===== config.mk =====
export PLATFORM = asap7
export DESIGN_NAME = hazard_forwarding_unit
export DESIGN_NICKNAME = d
export VERILOG_FILES = /design/src/rtl/hazard_pkg.sv /design/src/rtl/hazard_forwarding_unit_forwarding_select.sv /design/src/rtl/hazard_forwarding_unit.sv
export SDC_FILE = /design/constraint.sdc
export NUM_CORES = 1
export LEC_CHECK = 0
export BUFFER_PORTS_ARGS = -buffer_cell BUFx4_ASAP7_75t_R
export CAP_MARGIN = 25
export CORE_ASPECT_RATIO = 1.5
export CORE_MARGIN = 1.2
export CORE_UTILIZATION = 40
export CORNER = TC
export DETAILED_ROUTE_END_ITERATION = 16
export SYNTH_ARGS = -nofsm -noshare
export SYNTH_HDL_FRONTEND = slang
export SYNTH_SLANG_ARGS = --single-unit

===== constraint.sdc =====
# times in ps, capacitances in fF
create_clock -name clk -period 632 [get_ports clk]
set_input_delay 126.4 -clock clk [delete_from_list [all_inputs] [get_ports clk]]
set_output_delay 126.4 -clock clk [all_outputs]
set_load 10 [all_outputs]

===== src/rtl/hazard_pkg.sv =====
// Shared types and constants for the pipeline hazard controller:
// controller states, forwarding-mux select codes and the counter saturation helper.
package hazard_pkg;

  typedef enum logic [1:0] {
    ST_RUN      = 2'd0,
    ST_MEM_WAIT = 2'd1,
    ST_HALT     = 2'd2
  } state_t;

  // Select codes line up with inputs A-D of four_to_one_multiplexer.
  localparam logic [1:0] FWD_RF  = 2'b00;
  localparam logic [1:0] FWD_EX  = 2'b01;
  localparam logic [1:0] FWD_MEM = 2'b10;
  localparam logic [1:0] FWD_WB  = 2'b11;

  // True while a counter of the given width (1..64) is below all-ones.
  function automatic logic sat_can_inc(input logic [63:0] value, input int unsigned width);
    logic [63:0] max_val;
    max_val = {64{1'b1}} >> (64 - width);
    return value != max_val;
  endfunction

endpackage


===== src/rtl/hazard_forwarding_unit_forwarding_select.sv =====
// Maps one ID-stage source register to a forwarding-mux select.
// Priority is EX > MEM > WB > register file; x0 is never forwarded.
module forwarding_select
  import hazard_pkg::*;
(
  input  logic [4:0] rs,
  input  logic [4:0] ex_rd,
  input  logic [4:0] mem_rd,
  input  logic [4:0] wb_rd,
  input  logic       ex_fwd_ok,
  input  logic       mem_we,
  input  logic       wb_we,
  output logic [1:0] sel
);

  // NOTE: assign every always_comb output a default first so no path leaves it unassigned and infers a latch.
  always_comb begin
    sel = FWD_RF;
    if (rs != 5'd0) begin
      if (ex_fwd_ok && (ex_rd == rs))      sel = FWD_EX;
      else if (mem_we && (mem_rd == rs))   sel = FWD_MEM;
      else if (wb_we && (wb_rd == rs))     sel = FWD_WB;
    end
  end

endmodule


===== src/rtl/hazard_forwarding_unit.sv =====
// Five-stage pipeline hazard controller: stall/squash/freeze decisions, operand
// forwarding selects, data-RAM wait sequencing with timeout, and performance counters.
module hazard_forwarding_unit
  import hazard_pkg::*;
#(
  parameter int unsigned MEM_TIMEOUT = 16,
  parameter int unsigned CNT_W       = 16
) (
  input  logic             clk,
  input  logic             reset_n,
  input  logic [4:0]       ID_rs1,
  input  logic [4:0]       ID_rs2,
  input  logic             ID_uses_rs1,
  input  logic             ID_uses_rs2,
  input  logic [4:0]       EX_rd,
  input  logic [4:0]       MEM_rd,
  input  logic [4:0]       WB_rd,
  input  logic             EX_RF_Enable,
  input  logic             MEM_RF_Enable,
  input  logic             WB_RF_Enable,
  input  logic             EX_Load_Instr,
  input  logic             EX_Branch_Taken,
  input  logic             MEM_RAM_Enable,
  input  logic             mem_ready,
  output logic             pc_le,
  output logic             ifid_le,
  output logic             idex_le,
  output logic             exmem_le,
  output logic             ifid_clr,
  output logic             memwb_clr,
  output logic             cu_mux_sel,
  output logic [1:0]       fwd_A_sel,
  output logic [1:0]       fwd_B_sel,
  output logic             mem_error,
  output logic [CNT_W-1:0] stall_count,
  output logic [CNT_W-1:0] flush_count
);

  localparam int unsigned WAIT_W = $clog2(MEM_TIMEOUT + 1);
  localparam logic [WAIT_W-1:0] WAIT_LAST = WAIT_W'(MEM_TIMEOUT - 1);

  state_t            state, state_n;
  logic [WAIT_W-1:0] wait_cnt, wait_cnt_n;
  logic              err_set;
  logic              mem_freeze;
  logic              load_use;
  logic              flush_cycle;

  // A load result is not available in EX, so a load there is never a forwarding source.
  forwarding_select u_fwd_a (
    .rs        (ID_rs1),
    .ex_rd     (EX_rd),
    .mem_rd    (MEM_rd),
    .wb_rd     (WB_rd),
    .ex_fwd_ok (EX_RF_Enable && !EX_Load_Instr),
    .mem_we    (MEM_RF_Enable),
    .wb_we     (WB_RF_Enable),
    .sel       (fwd_A_sel)
  );

  forwarding_select u_fwd_b (
    .rs        (ID_rs2),
    .ex_rd     (EX_rd),
    .mem_rd    (MEM_rd),
    .wb_rd     (WB_rd),
    .ex_fwd_ok (EX_RF_Enable && !EX_Load_Instr),
    .mem_we    (MEM_RF_Enable),
    .wb_we     (WB_RF_Enable),
    .sel       (fwd_B_sel)
  );

  assign mem_freeze = (state == ST_MEM_WAIT) ||
                      ((state == ST_RUN) && MEM_RAM_Enable && !mem_ready);

  assign load_use = EX_Load_Instr && EX_RF_Enable && (EX_rd != 5'd0) &&
                    ((ID_uses_rs1 && (ID_rs1 == EX_rd)) ||
                     (ID_uses_rs2 && (ID_rs2 == EX_rd)));

  // Pipeline control: first matching condition wins; the defaults are free flow.
  always_comb begin
    pc_le       = 1'b1;
    ifid_le     = 1'b1;
    idex_le     = 1'b1;
    exmem_le    = 1'b1;
    ifid_clr    = 1'b0;
    memwb_clr   = 1'b0;
    cu_mux_sel  = 1'b0;
    flush_cycle = 1'b0;
    if (!reset_n) begin
      {pc_le, ifid_le, idex_le, exmem_le} = 4'b0000;
      {ifid_clr, memwb_clr, cu_mux_sel}   = 3'b111;
    end else if ((state == ST_HALT) || mem_freeze) begin
      {pc_le, ifid_le, idex_le, exmem_le} = 4'b0000;
      memwb_clr = 1'b1;
    end else if (EX_Branch_Taken) begin
      ifid_clr    = 1'b1;
      cu_mux_sel  = 1'b1;
      flush_cycle = 1'b1;
    end else if (load_use) begin
      pc_le      = 1'b0;
      ifid_le    = 1'b0;
      cu_mux_sel = 1'b1;
    end
  end

  always_comb begin
    state_n    = state;
    wait_cnt_n = wait_cnt;
    err_set    = 1'b0;
    unique case (state)
      ST_RUN: begin
        if (MEM_RAM_Enable && !mem_ready) begin
          state_n    = ST_MEM_WAIT;
          wait_cnt_n = '0;
        end
      end
      ST_MEM_WAIT: begin
        if (mem_ready) begin
          state_n = ST_RUN;
        end else if (wait_cnt == WAIT_LAST) begin
          state_n = ST_HALT;
          err_set = 1'b1;
        end else begin
          wait_cnt_n = wait_cnt + 1'b1;
        end
      end
      ST_HALT: state_n = ST_HALT;
      default: state_n = ST_RUN;
    endcase
  end

  // NOTE: sequential state uses non-blocking assignments so every flop samples pre-edge values.
  always_ff @(posedge clk) begin
    if (!reset_n) begin
      state       <= ST_RUN;
      wait_cnt    <= '0;
      mem_error   <= 1'b0;
      stall_count <= '0;
      flush_count <= '0;
    end else begin
      state    <= state_n;
      wait_cnt <= wait_cnt_n;
      if (err_set) mem_error <= 1'b1;
      if (!pc_le && sat_can_inc(64'(stall_count), CNT_W))
        stall_count <= stall_count + 1'b1;
      if (flush_cycle && sat_can_inc(64'(flush_count), CNT_W))
        flush_count <= flush_count + 1'b1;
    end
  end

endmodule

==> flow_summary.yaml, run 1 <==
floorplan:
  coreArea_um2: 91.5
  placementRows: 43
  die_area_um2: 149
  start_util: 0.416
  die_y_um: 14.3
  chipWidth_um: 10.4
  io_pins: 80
global_routing:
  grt.m3_usage: 0.137
  grt_overflow: 0
  grt_max_degree: 38
  track_usage: 0.0666
  grt_pass1_vias: 2845
  grt_busiest_layer: "M3"
  grt_use_m4: 0.0339
  grt_use_m2: 0.129
  grt_first_pass_wirelength_mm: 1.31
clock_network:
  cts.sinks: 40
  post-cts-setup-buffers: 0
  cts_root_buf: "BUFx4"
  cts.clk_slew.worst_paths_ps: 24
  ctsHoldBuffers: 0
  cts_resized: 0
  clk_latency_ps: 56
  cts_made_buffers: 5
  cts_htree_levels: 2
  clock_path_buffers: 2
  tritoncts: "built"
synthesis:
  synth_area_um2: 38.1
  syn_avg_cell_area_um2: 0.121
  syn_nets: 350
  yosysWarnings: 1
  synthFlopType: "DFFHQNx1"
  async_flop_share: 0
  yosysSeqAreaShare: 0.306
  synth-seq-cells: 40
  ys_types: 36
  synth_cells: 314
cells_and_area:
  multiInputGateArea_um2: 22.9
  fin_nets: 426
  nFillCells: 516
  final_area_um2: 48.7
  antenna_cells: 0
  final-seq-area_um2: 11.7
  area_delta_synth_final_pct: 28.0
  drive_gt1_frac: 0.460
sta:
  max-slew-margin-rel: 0.608
  period_share: 0.767
  clock_skew_ps: 4.38
  max_freq_mhz: 2060
  hold_viol: 0
  rsz0062_at_grt: "false"
  finalSetupViolCount: 0
  tightest_slew_ps: 126
  fin_ws_ps: 148
  drv_slew: 0
  tns_ps: 0
  period_needed_ps: 484
drt:
  drc: 0
  firstDrtPassIters: 2
  postRouteAntennaNets: 0
  vias: 2828
  avgRoutedWirePerCell_um: 1.65
  drt_wl_total_um: 786
  vias_per_cell: 5.93
  drt_iter0_markers: 53
critical_path:
  crit_arrival_ps: 358
  endpoint_kind: "output pin"
  cp_max_fo: 37
  worstPathRequired_ps: 506
  crit_type: "in2out"
  worst_setup_path_start_kind: "input port"
placement:
  port_buffers: 79
  dp_hpwl_um: 664
  gp_congestion: 0.535
  dpl_worst_slack_ps: 151
  place_area_um2: 47.6
power:
  irDropWorstVdd_mv: 1.66
  powerDensity_nw_per_um2: 3640
  total_power_mw: 0.177
  p_sw_mw: 0.0469
  internal-power_mw: 0.130
  p_sw_frac: 0.265
  p_clk_frac: 0.335
  p_leak_nw: 48.6
  seqPwrFrac: 0.434
  comb_power_share: 0.231
hold_path:
  hold_class: "reg2reg"
job:
  max-cap-violations: 0
run_status:
  status: "complete, no violations"
[metal layers]
layer / routed length [um] / share of wire
M7: 0 / 0
M6: 0 / 0
M5: 30 / 0.038
M4: 76 / 0.097
M3: 394 / 0.50
M2: 285 / 0.36
[area by class of cell]
cell class | count | area share
multi-input combinational | 208 | 0.470
sequential | 40 | 0.239
timing repair buffer | 79 | 0.165
tap | 86 | 0.0515
inverter | 56 | 0.0506
clock buffer | 8 | 0.0233
[cells by family after synthesis]
group,synth area share
buf+inv,0.0923
flops,0.306
xor+xnor,0.143
simple gates,0.281
compound gates,0.177
[final timing paths]
check / cells after the start / start / end / slack (ps)
max reg2reg: 6 / stall_count[0] / stall_count[10] / 252
min: 1 / flush_count[9] / flush_count[9] / 62
min reg2reg: 1 / flush_count[9] / flush_count[9] / 62
max: 6 / reset_n / cu_mux_sel / 148
[critical path, stage by stage]
cell and delay (ps):
BUFx4 40, INVx2 43, AOI211x1 37, OR2x2 40, AO21x1 23, BUFx4 36
[cells in the final DEF, fill, tap and decap left out]
master | synthesis | layout
OAI21x1 | 6 | 6
AO21x2 | 1 | 1
OR4x1 | 9 | 9
OR4x2 | 1 | 1
AOI211x1 | 2 | 2
INVx1 | 55 | 55
OR2x2 | 3 | 3
OR5x1 | 4 | 4
AND5x1 | 3 | 3
OR3x2 | 1 | 1
BUFx24 | 0 | 1
AOI21x1 | 5 | 5
BUFx2 | 6 | 1
OR3x1 | 10 | 10
AND4x1 | 10 | 10
OA211x2 | 10 | 10
AO32x1 | 1 | 1
AO21x1 | 28 | 28
BUFx4 | 0 | 84
AND3x1 | 14 | 14
AND2x2 | 18 | 18
OR5x2 | 1 | 1
INVx2 | 1 | 1
NOR3x1 | 2 | 2
NAND2x2 | 4 | 4
XNOR2x2 | 28 | 28
AO22x1 | 1 | 1
AND3x2 | 9 | 9
XOR2x2 | 6 | 6
NOR2x1 | 8 | 8
DFFHQNx1 | 40 | 40
NAND2x1 | 13 | 13
BUFx4f | 0 | 1
AO211x2 | 1 | 1
OA21x2 | 9 | 9
[Yosys cell counts, drive strengths merged (8+ instances only)]
master,instances,area share
AND2,18,0.041
NOR2,8,0.018
AND3,23,0.056
DFFHQN,40,0.31
OA211,10,0.031
OR3,11,0.026
INV,56,0.065
AND4,10,0.027
NAND2,17,0.045
BUF,10,0.028
AO21,29,0.067
OA21,9,0.024
OR4,10,0.027
XNOR2,28,0.12
[registers in the layout, indices dropped and copies added (netlist names)]
register,count
mem_error,1
flush_count,16
wait_cnt,5
state,2
stall_count,16
[metrics by stage]
| step | hold slack [ps] | util | std cells |
|---|---|---|---|
| after floorplan | 56.9 | - | 314 |
| after global placement | 62.0 | 0.520 | 469 |
| after detailed placement | 62.2 | 0.520 | 469 |
| after CTS | 61.9 | 0.532 | 477 |
| after global routing | 63.9 | 0.532 | 477 |
| final | 62.0 | 0.532 | 477 |
[power by group through the flow]
stage	Sequential (mW)	Combinational [mW]	Clock, mW
2_1_floorplan	0.0800	0.0303	0
4_1_cts	0.0769	0.0412	0.0604
5_1_grt	0.0770	0.0425	0.0626
6_report	0.0769	0.0409	0.0594
3_3_place_gp	0.0802	0.0411	0
3_5_place_dp	0.0802	0.0411	0
(Power assumes the default switching activity.)
==> inputs of run 2 (changes only) <==
- ABC_AREA: unset -> 1
- clock period: 632 -> 490 ps (I/O delays scaled with it)
==> run 2 against run 1 <==
Global-route usage decreased by 0.074 points; first-iteration DRC count fell by 51%; area after synthesis is 16% higher; design area is 13% higher; combinational power is 44% higher; synthesized cell count is 14% higher; largest power group unchanged; count of clock-buffer cells in the layout down 2.
==> flow_summary.yaml, run 2 <==
job:
  max-cap-violations: 0
hold_path:
  worstHoldStart: "flush_count[15]"
  hold_class: "reg2reg"
  min_path_cells: 1
  hold_end: "flush_count[15]"
sta:
  tightest_slew_ps: 107
  max_freq_mhz: 2340
  period_share: 0.874
  period_needed_ps: 428
  drv_slew: 0
  tns_ps: 0
  rsz0062_at_grt: "false"
  clock_skew_ps: 4.03
  finalSetupViolCount: 0
  max-slew-margin-rel: 0.665
  hold_viol: 0
  fin_ws_ps: 61.8
clock_network:
  clock_path_buffers: 2
  cts.sinks: 40
  cts_resized: 0
  ctsHoldBuffers: 0
  post-cts-setup-buffers: 0
  cts_made_buffers: 5
  clk_latency_ps: 58
  cts_root_buf: "BUFx4"
  cts_htree_levels: 2
  tritoncts: "built"
  cts.clk_slew.worst_paths_ps: 27
synthesis:
  syn_nets: 394
  synth_area_um2: 44.2
  synth_comb_area_leader: "simple AND/OR/NAND/NOR gates"
  synthFlopType: "DFFHQNx1"
  synth_adder_area_share: 0
  ys_types: 30
  async_flop_share: 0
  synth-seq-cells: 40
  synthTopCellsByCount: "INVx1, DFFHQNx1, NAND2x1"
  synth_xor_area_frac: 0.152
  syn_avg_cell_area_um2: 0.123
  yosys.area_share.simple: 0.289
  yosysTopAreaCell: "DFFHQNx1"
  yosysMostFrequentCell: "INVx1"
  synth-compound-area-share: 0.215
  yosysWarnings: 1
  yosysTopAreaCellShare: 0.264
  synth_cells: 358
  ys_top_cells_by_area: "DFFHQNx1, XOR2x2, AOI21x1, NAND2x1, OAI21x1"
  yosysSeqAreaShare: 0.264
global_routing:
  track_usage: 0.0658
  grt_overflow: 0
  grt_pass1_vias: 3154
  grt_first_pass_wirelength_mm: 1.43
  grt_max_degree: 28
placement:
  dpl_worst_slack_ps: 83.3
  dp_hpwl_um: 713
  port_buffers: 79
  gp_congestion: 0.527
cells_and_area:
  final-seq-area_um2: 11.7
  layout_commonest_cell: "BUFx4"
  antenna_cells: 0
  fin_nets: 471
  multiInputGateArea_um2: 29.0
  nFillCells: 633
  most-common-layout-cells: "BUFx4, INVx1, DFFHQNx1, NAND2x1, NOR2x1"
  drive_gt1_frac: 0.381
  reg_top3: "flush_count (16), stall_count (16), wait_cnt (5)"
  area_delta_synth_final_pct: 24.6
critical_path:
  slowest_delay_ps: 73
  cp_max_fo: 5
  crit_arrival_ps: 330
  crit_slowest_cell: "DFFHQNx1"
  reg2reg_depth: 10
  timing.rr.start: "stall_count[0]"
  worstPathRequired_ps: 392
  endpoint_kind: "output pin"
  r2r_end: "stall_count[9]"
  crit_family: "simple AND/OR/NAND/NOR gates"
  worst_setup_path_start_kind: "register"
  cp-startpoint: "state[0]"
  crit_type: "reg2out"
  crit_buf_inv: 2
  ff2ff_setup_slack_ps: 116
  path_cells: "NAND2x1 -> AO21x1 -> OAI21x1 -> NAND2x2 -> NOR2x1 -> NOR2x1 -> INVx1 -> AO21x1 -> BUFx4"
drt:
  drc: 0
  drt_wl_total_um: 860
  drt-m2-wl_um: 302
  firstDrtPassIters: 2
  route.m4.wl_um: 85
  vias_per_cell: 5.74
  vias: 3041
  postRouteAntennaNets: 0
  avgRoutedWirePerCell_um: 1.62
  drt_iter0_markers: 26
  dr_wl_m3_um: 433
power:
  total_power_mw: 0.219
  powerDensity_nw_per_um2: 3980
  p_leak_nw: 50.4
  irDropWorstVdd_mv: 1.32
run_status:
  status: "complete, no violations"
floorplan:
  placementRows: 47
  coreArea_um2: 108
  die_y_um: 15.3
  io_pins: 80
  die_area_um2: 168
  chipWidth_um: 11.0
  start_util: 0.408
## run 2: cell count changes after synthesis, moves of 8 or more
cell     before  now
AND3x2        9    0
AO21x1       28   15
AOI21x1       5   33
AND4x1       10    2
XNOR2x2      28   14
OAI21x1       6   28
XOR2x2        6   28
OA211x2      10    2
NOR2x1        8   37
AND2x2       18    6
NAND2x1      13   38
## run 2: where the power goes
group	switching [mW]	internal, mW
clock network	0.0363	0.0244
logic	0.0322	0.0266
registers	0.00181	0.0976
total	0.0703	0.149
## run 2: layer usage
layer | share of wire | vias to the layer above | GRT usage
M6 | 0 | 0 | 0
M4 | 0.099 | 37 | 0.0337
M3 | 0.50 | 134 | 0.138
M1 | - | 1292 | -
M2 | 0.35 | 1578 | 0.123
M5 | 0.045 | 0 | 0.0248
M7 | 0 | - | 0
## run 2: worst max path at each step
| stage | end | slack, ps | cells past startpoint |
|---|---|---|---|
| 2_1_floorplan | pc_le | 48 | 8 |
| 3_3_place_gp | cu_mux_sel | 86 | 10 |
| 3_5_place_dp | cu_mux_sel | 83 | 10 |
| 4_1_cts | cu_mux_sel | 58 | 9 |
| 5_1_grt | cu_mux_sel | 45 | 9 |
| 6_report | cu_mux_sel | 62 | 9 |
## run 2: logic make-up (layout without fill, tap and decap cells)
family | Yosys count | in the layout
XOR/XNOR | 42 | 42
buffers and inverters | 66 | 144
flip-flops | 40 | 40
AO/OA/AOI/OAI | 85 | 85
AND/OR/NAND/NOR | 125 | 125
## run 2: area by class of cell
type / instances / share of cell area
inverters: 54 / 0.0442
multi-input cells: 252 / 0.527
flip-flops and latches: 40 / 0.212
clock buffers: 6 / 0.0114
repair buffers: 82 / 0.152
well taps: 94 / 0.0498
clock inverters: 2 / 0.00318
## run 2: worst reg2reg max path, stage by stage (launching register included)
cell and delay [ps]:
DFFHQNx1 74, NOR2x2 25, NAND2x2 21, NOR2x2 25, NAND3x2 28, NOR2x2 21, NAND3x2 22, NOR2x2 47
NOR2x2 59, NAND2x1 22, AOI21x1 15
## run 2: stage by stage
step | utilization | hold WS [ps] | instance area (um2) | instances
after floorplan | - | 52.0 | 44.2 | 358
after global placement | 0.500 | 53.2 | 54.1 | 521
after detailed placement | 0.501 | 53.6 | 54.3 | 522
after global routing | 0.508 | 56.4 | 55.1 | 530
after CTS | 0.508 | 54.1 | 55.1 | 530
final | 0.508 | 54.3 | 55.1 | 530
==> inputs of run 3 (changes only) <==
- clock period: 490 -> 545 ps (I/O delays scaled with it)
==> run 3 against run 2 <==
Cell count is the same; via count grew 0.36%; worst setup slack gained 42 ps; highest routed layer unchanged; critical endpoint unchanged; core utilization grew 0.65 points; total power grew 5.4%.
==> flow_summary.yaml, run 3 (same netlist as run 2, synthesis figures left out) <==
clock_network:
  cts_made_buffers: 5
  cts.clk_slew.worst_paths_ps: 26
  post-cts-setup-buffers: 0
  cts_resized: 0
  cts_htree_levels: 2
  clk_latency_ps: 59
  tritoncts: "built"
  clock_path_buffers: 2
  ctsHoldBuffers: 0
  cts_root_buf: "BUFx4"
  cts.sinks: 40
cells_and_area:
  most-common-layout-cells: "BUFx4, INVx1, DFFHQNx1, NAND2x1, NOR2x1"
  fin_nets: 471
  nFillCells: 609
  layout_commonest_cell: "BUFx4"
  area_delta_synth_final_pct: 26.2
  multiInputGateArea_um2: 29.0
  reg_top3: "flush_count (16), stall_count (16), wait_cnt (5)"
  antenna_cells: 0
  final-seq-area_um2: 11.7
  drive_gt1_frac: 0.381
critical_path:
  worstPathRequired_ps: 436
  crit_arrival_ps: 332
  crit_type: "reg2out"
  worst_setup_path_start_kind: "register"
  endpoint_kind: "output pin"
  cp_max_fo: 5
drt:
  drt_iter0_markers: 20
  vias: 3052
  avgRoutedWirePerCell_um: 1.63
  postRouteAntennaNets: 0
  drt_wl_total_um: 863
  firstDrtPassIters: 2
  vias_per_cell: 5.76
  drc: 0
power:
  powerDensity_nw_per_um2: 4140
  p_leak_nw: 51.7
  irDropWorstVdd_mv: 1.63
sta:
  tightest_slew_ps: 106
  max_freq_mhz: 2270
  clock_skew_ps: 4.46
  fin_ws_ps: 104
  tns_ps: 0
  period_needed_ps: 441
  period_share: 0.809
  drv_slew: 0
  hold_viol: 0
  max-slew-margin-rel: 0.668
  finalSetupViolCount: 0
  rsz0062_at_grt: "false"
placement:
  gp_congestion: 0.530
  port_buffers: 79
  dp_hpwl_um: 710
  dpl_worst_slack_ps: 114
floorplan:
  io_pins: 80
  start_util: 0.408
  die_y_um: 15.3
  placementRows: 47
  coreArea_um2: 108
  die_area_um2: 168
  chipWidth_um: 11.0
global_routing:
  track_usage: 0.0656
  grt_overflow: 0
  grt_max_degree: 28
  grt_first_pass_wirelength_mm: 1.44
  grt_pass1_vias: 3098
run_status:
  status: "complete, no violations"
hold_path:
  hold_class: "reg2reg"
job:
  max-cap-violations: 0
==> run 3: per-layer routing <==
layer	global-route usage	share of wire	up-vias	routed length, um
M5	0.0246	0.038	0	33
M1	-	-	1292	-
M2	0.123	0.36	1613	308
M7	0	0	-	0
M6	0	0	0	0
M3	0.138	0.51	112	442
M4	0.0332	0.090	35	78
==> run 3: metrics by stage <==
step           cells  utilization  total power [mW]  area, um2  hold slack (ps)
2_1_floorplan    358            -             0.131       44.2             52.0
3_3_place_gp     521        0.500             0.146       54.1             53.2
3_5_place_dp     522        0.501             0.147       54.3             53.7
4_1_cts          530        0.515             0.233       55.8             53.5
5_1_grt          530        0.515             0.237       55.8             55.0
6_report         530        0.515             0.231       55.8             52.8
==> run 3: worst max-delay path, cell delays in order (launching register included) <==
cell      delay (ps)
DFFHQNx1          73
NAND2x1           23
AO21x1            22
OAI21x1           19
NAND2x2           22
NOR2x1            28
NOR2x1            15
INVx1             12
AO21x1            23
BUFx4             36
==> run 3: final cells by class <==
type	count	area share
Multi-Input combinational cell	252	0.521
Timing Repair Buffer	82	0.150
Clock buffer	8	0.0269
Tap cell	94	0.0492
Sequential cell	40	0.209
Inverter	54	0.0437
==> run 3: power by group <==
group          leakage [nW]  total (mW)  switching (mW)  internal [mW]
clock                  2.17      0.0883          0.0319         0.0564
sequential             8.77      0.0894         0.00161         0.0877
combinational          40.7      0.0531          0.0291         0.0240
total                  51.7       0.231          0.0626          0.168
==> run 3: worst paths after layout <==
kind	end	cells after the start	slack, ps	start
worst max register to register	stall_count[13]	10	172	stall_count[0]
worst min register to register	flush_count[15]	1	53	flush_count[15]
worst max-delay path	cu_mux_sel	9	104	state[0]
worst min-delay path	flush_count[15]	1	53	flush_count[15]
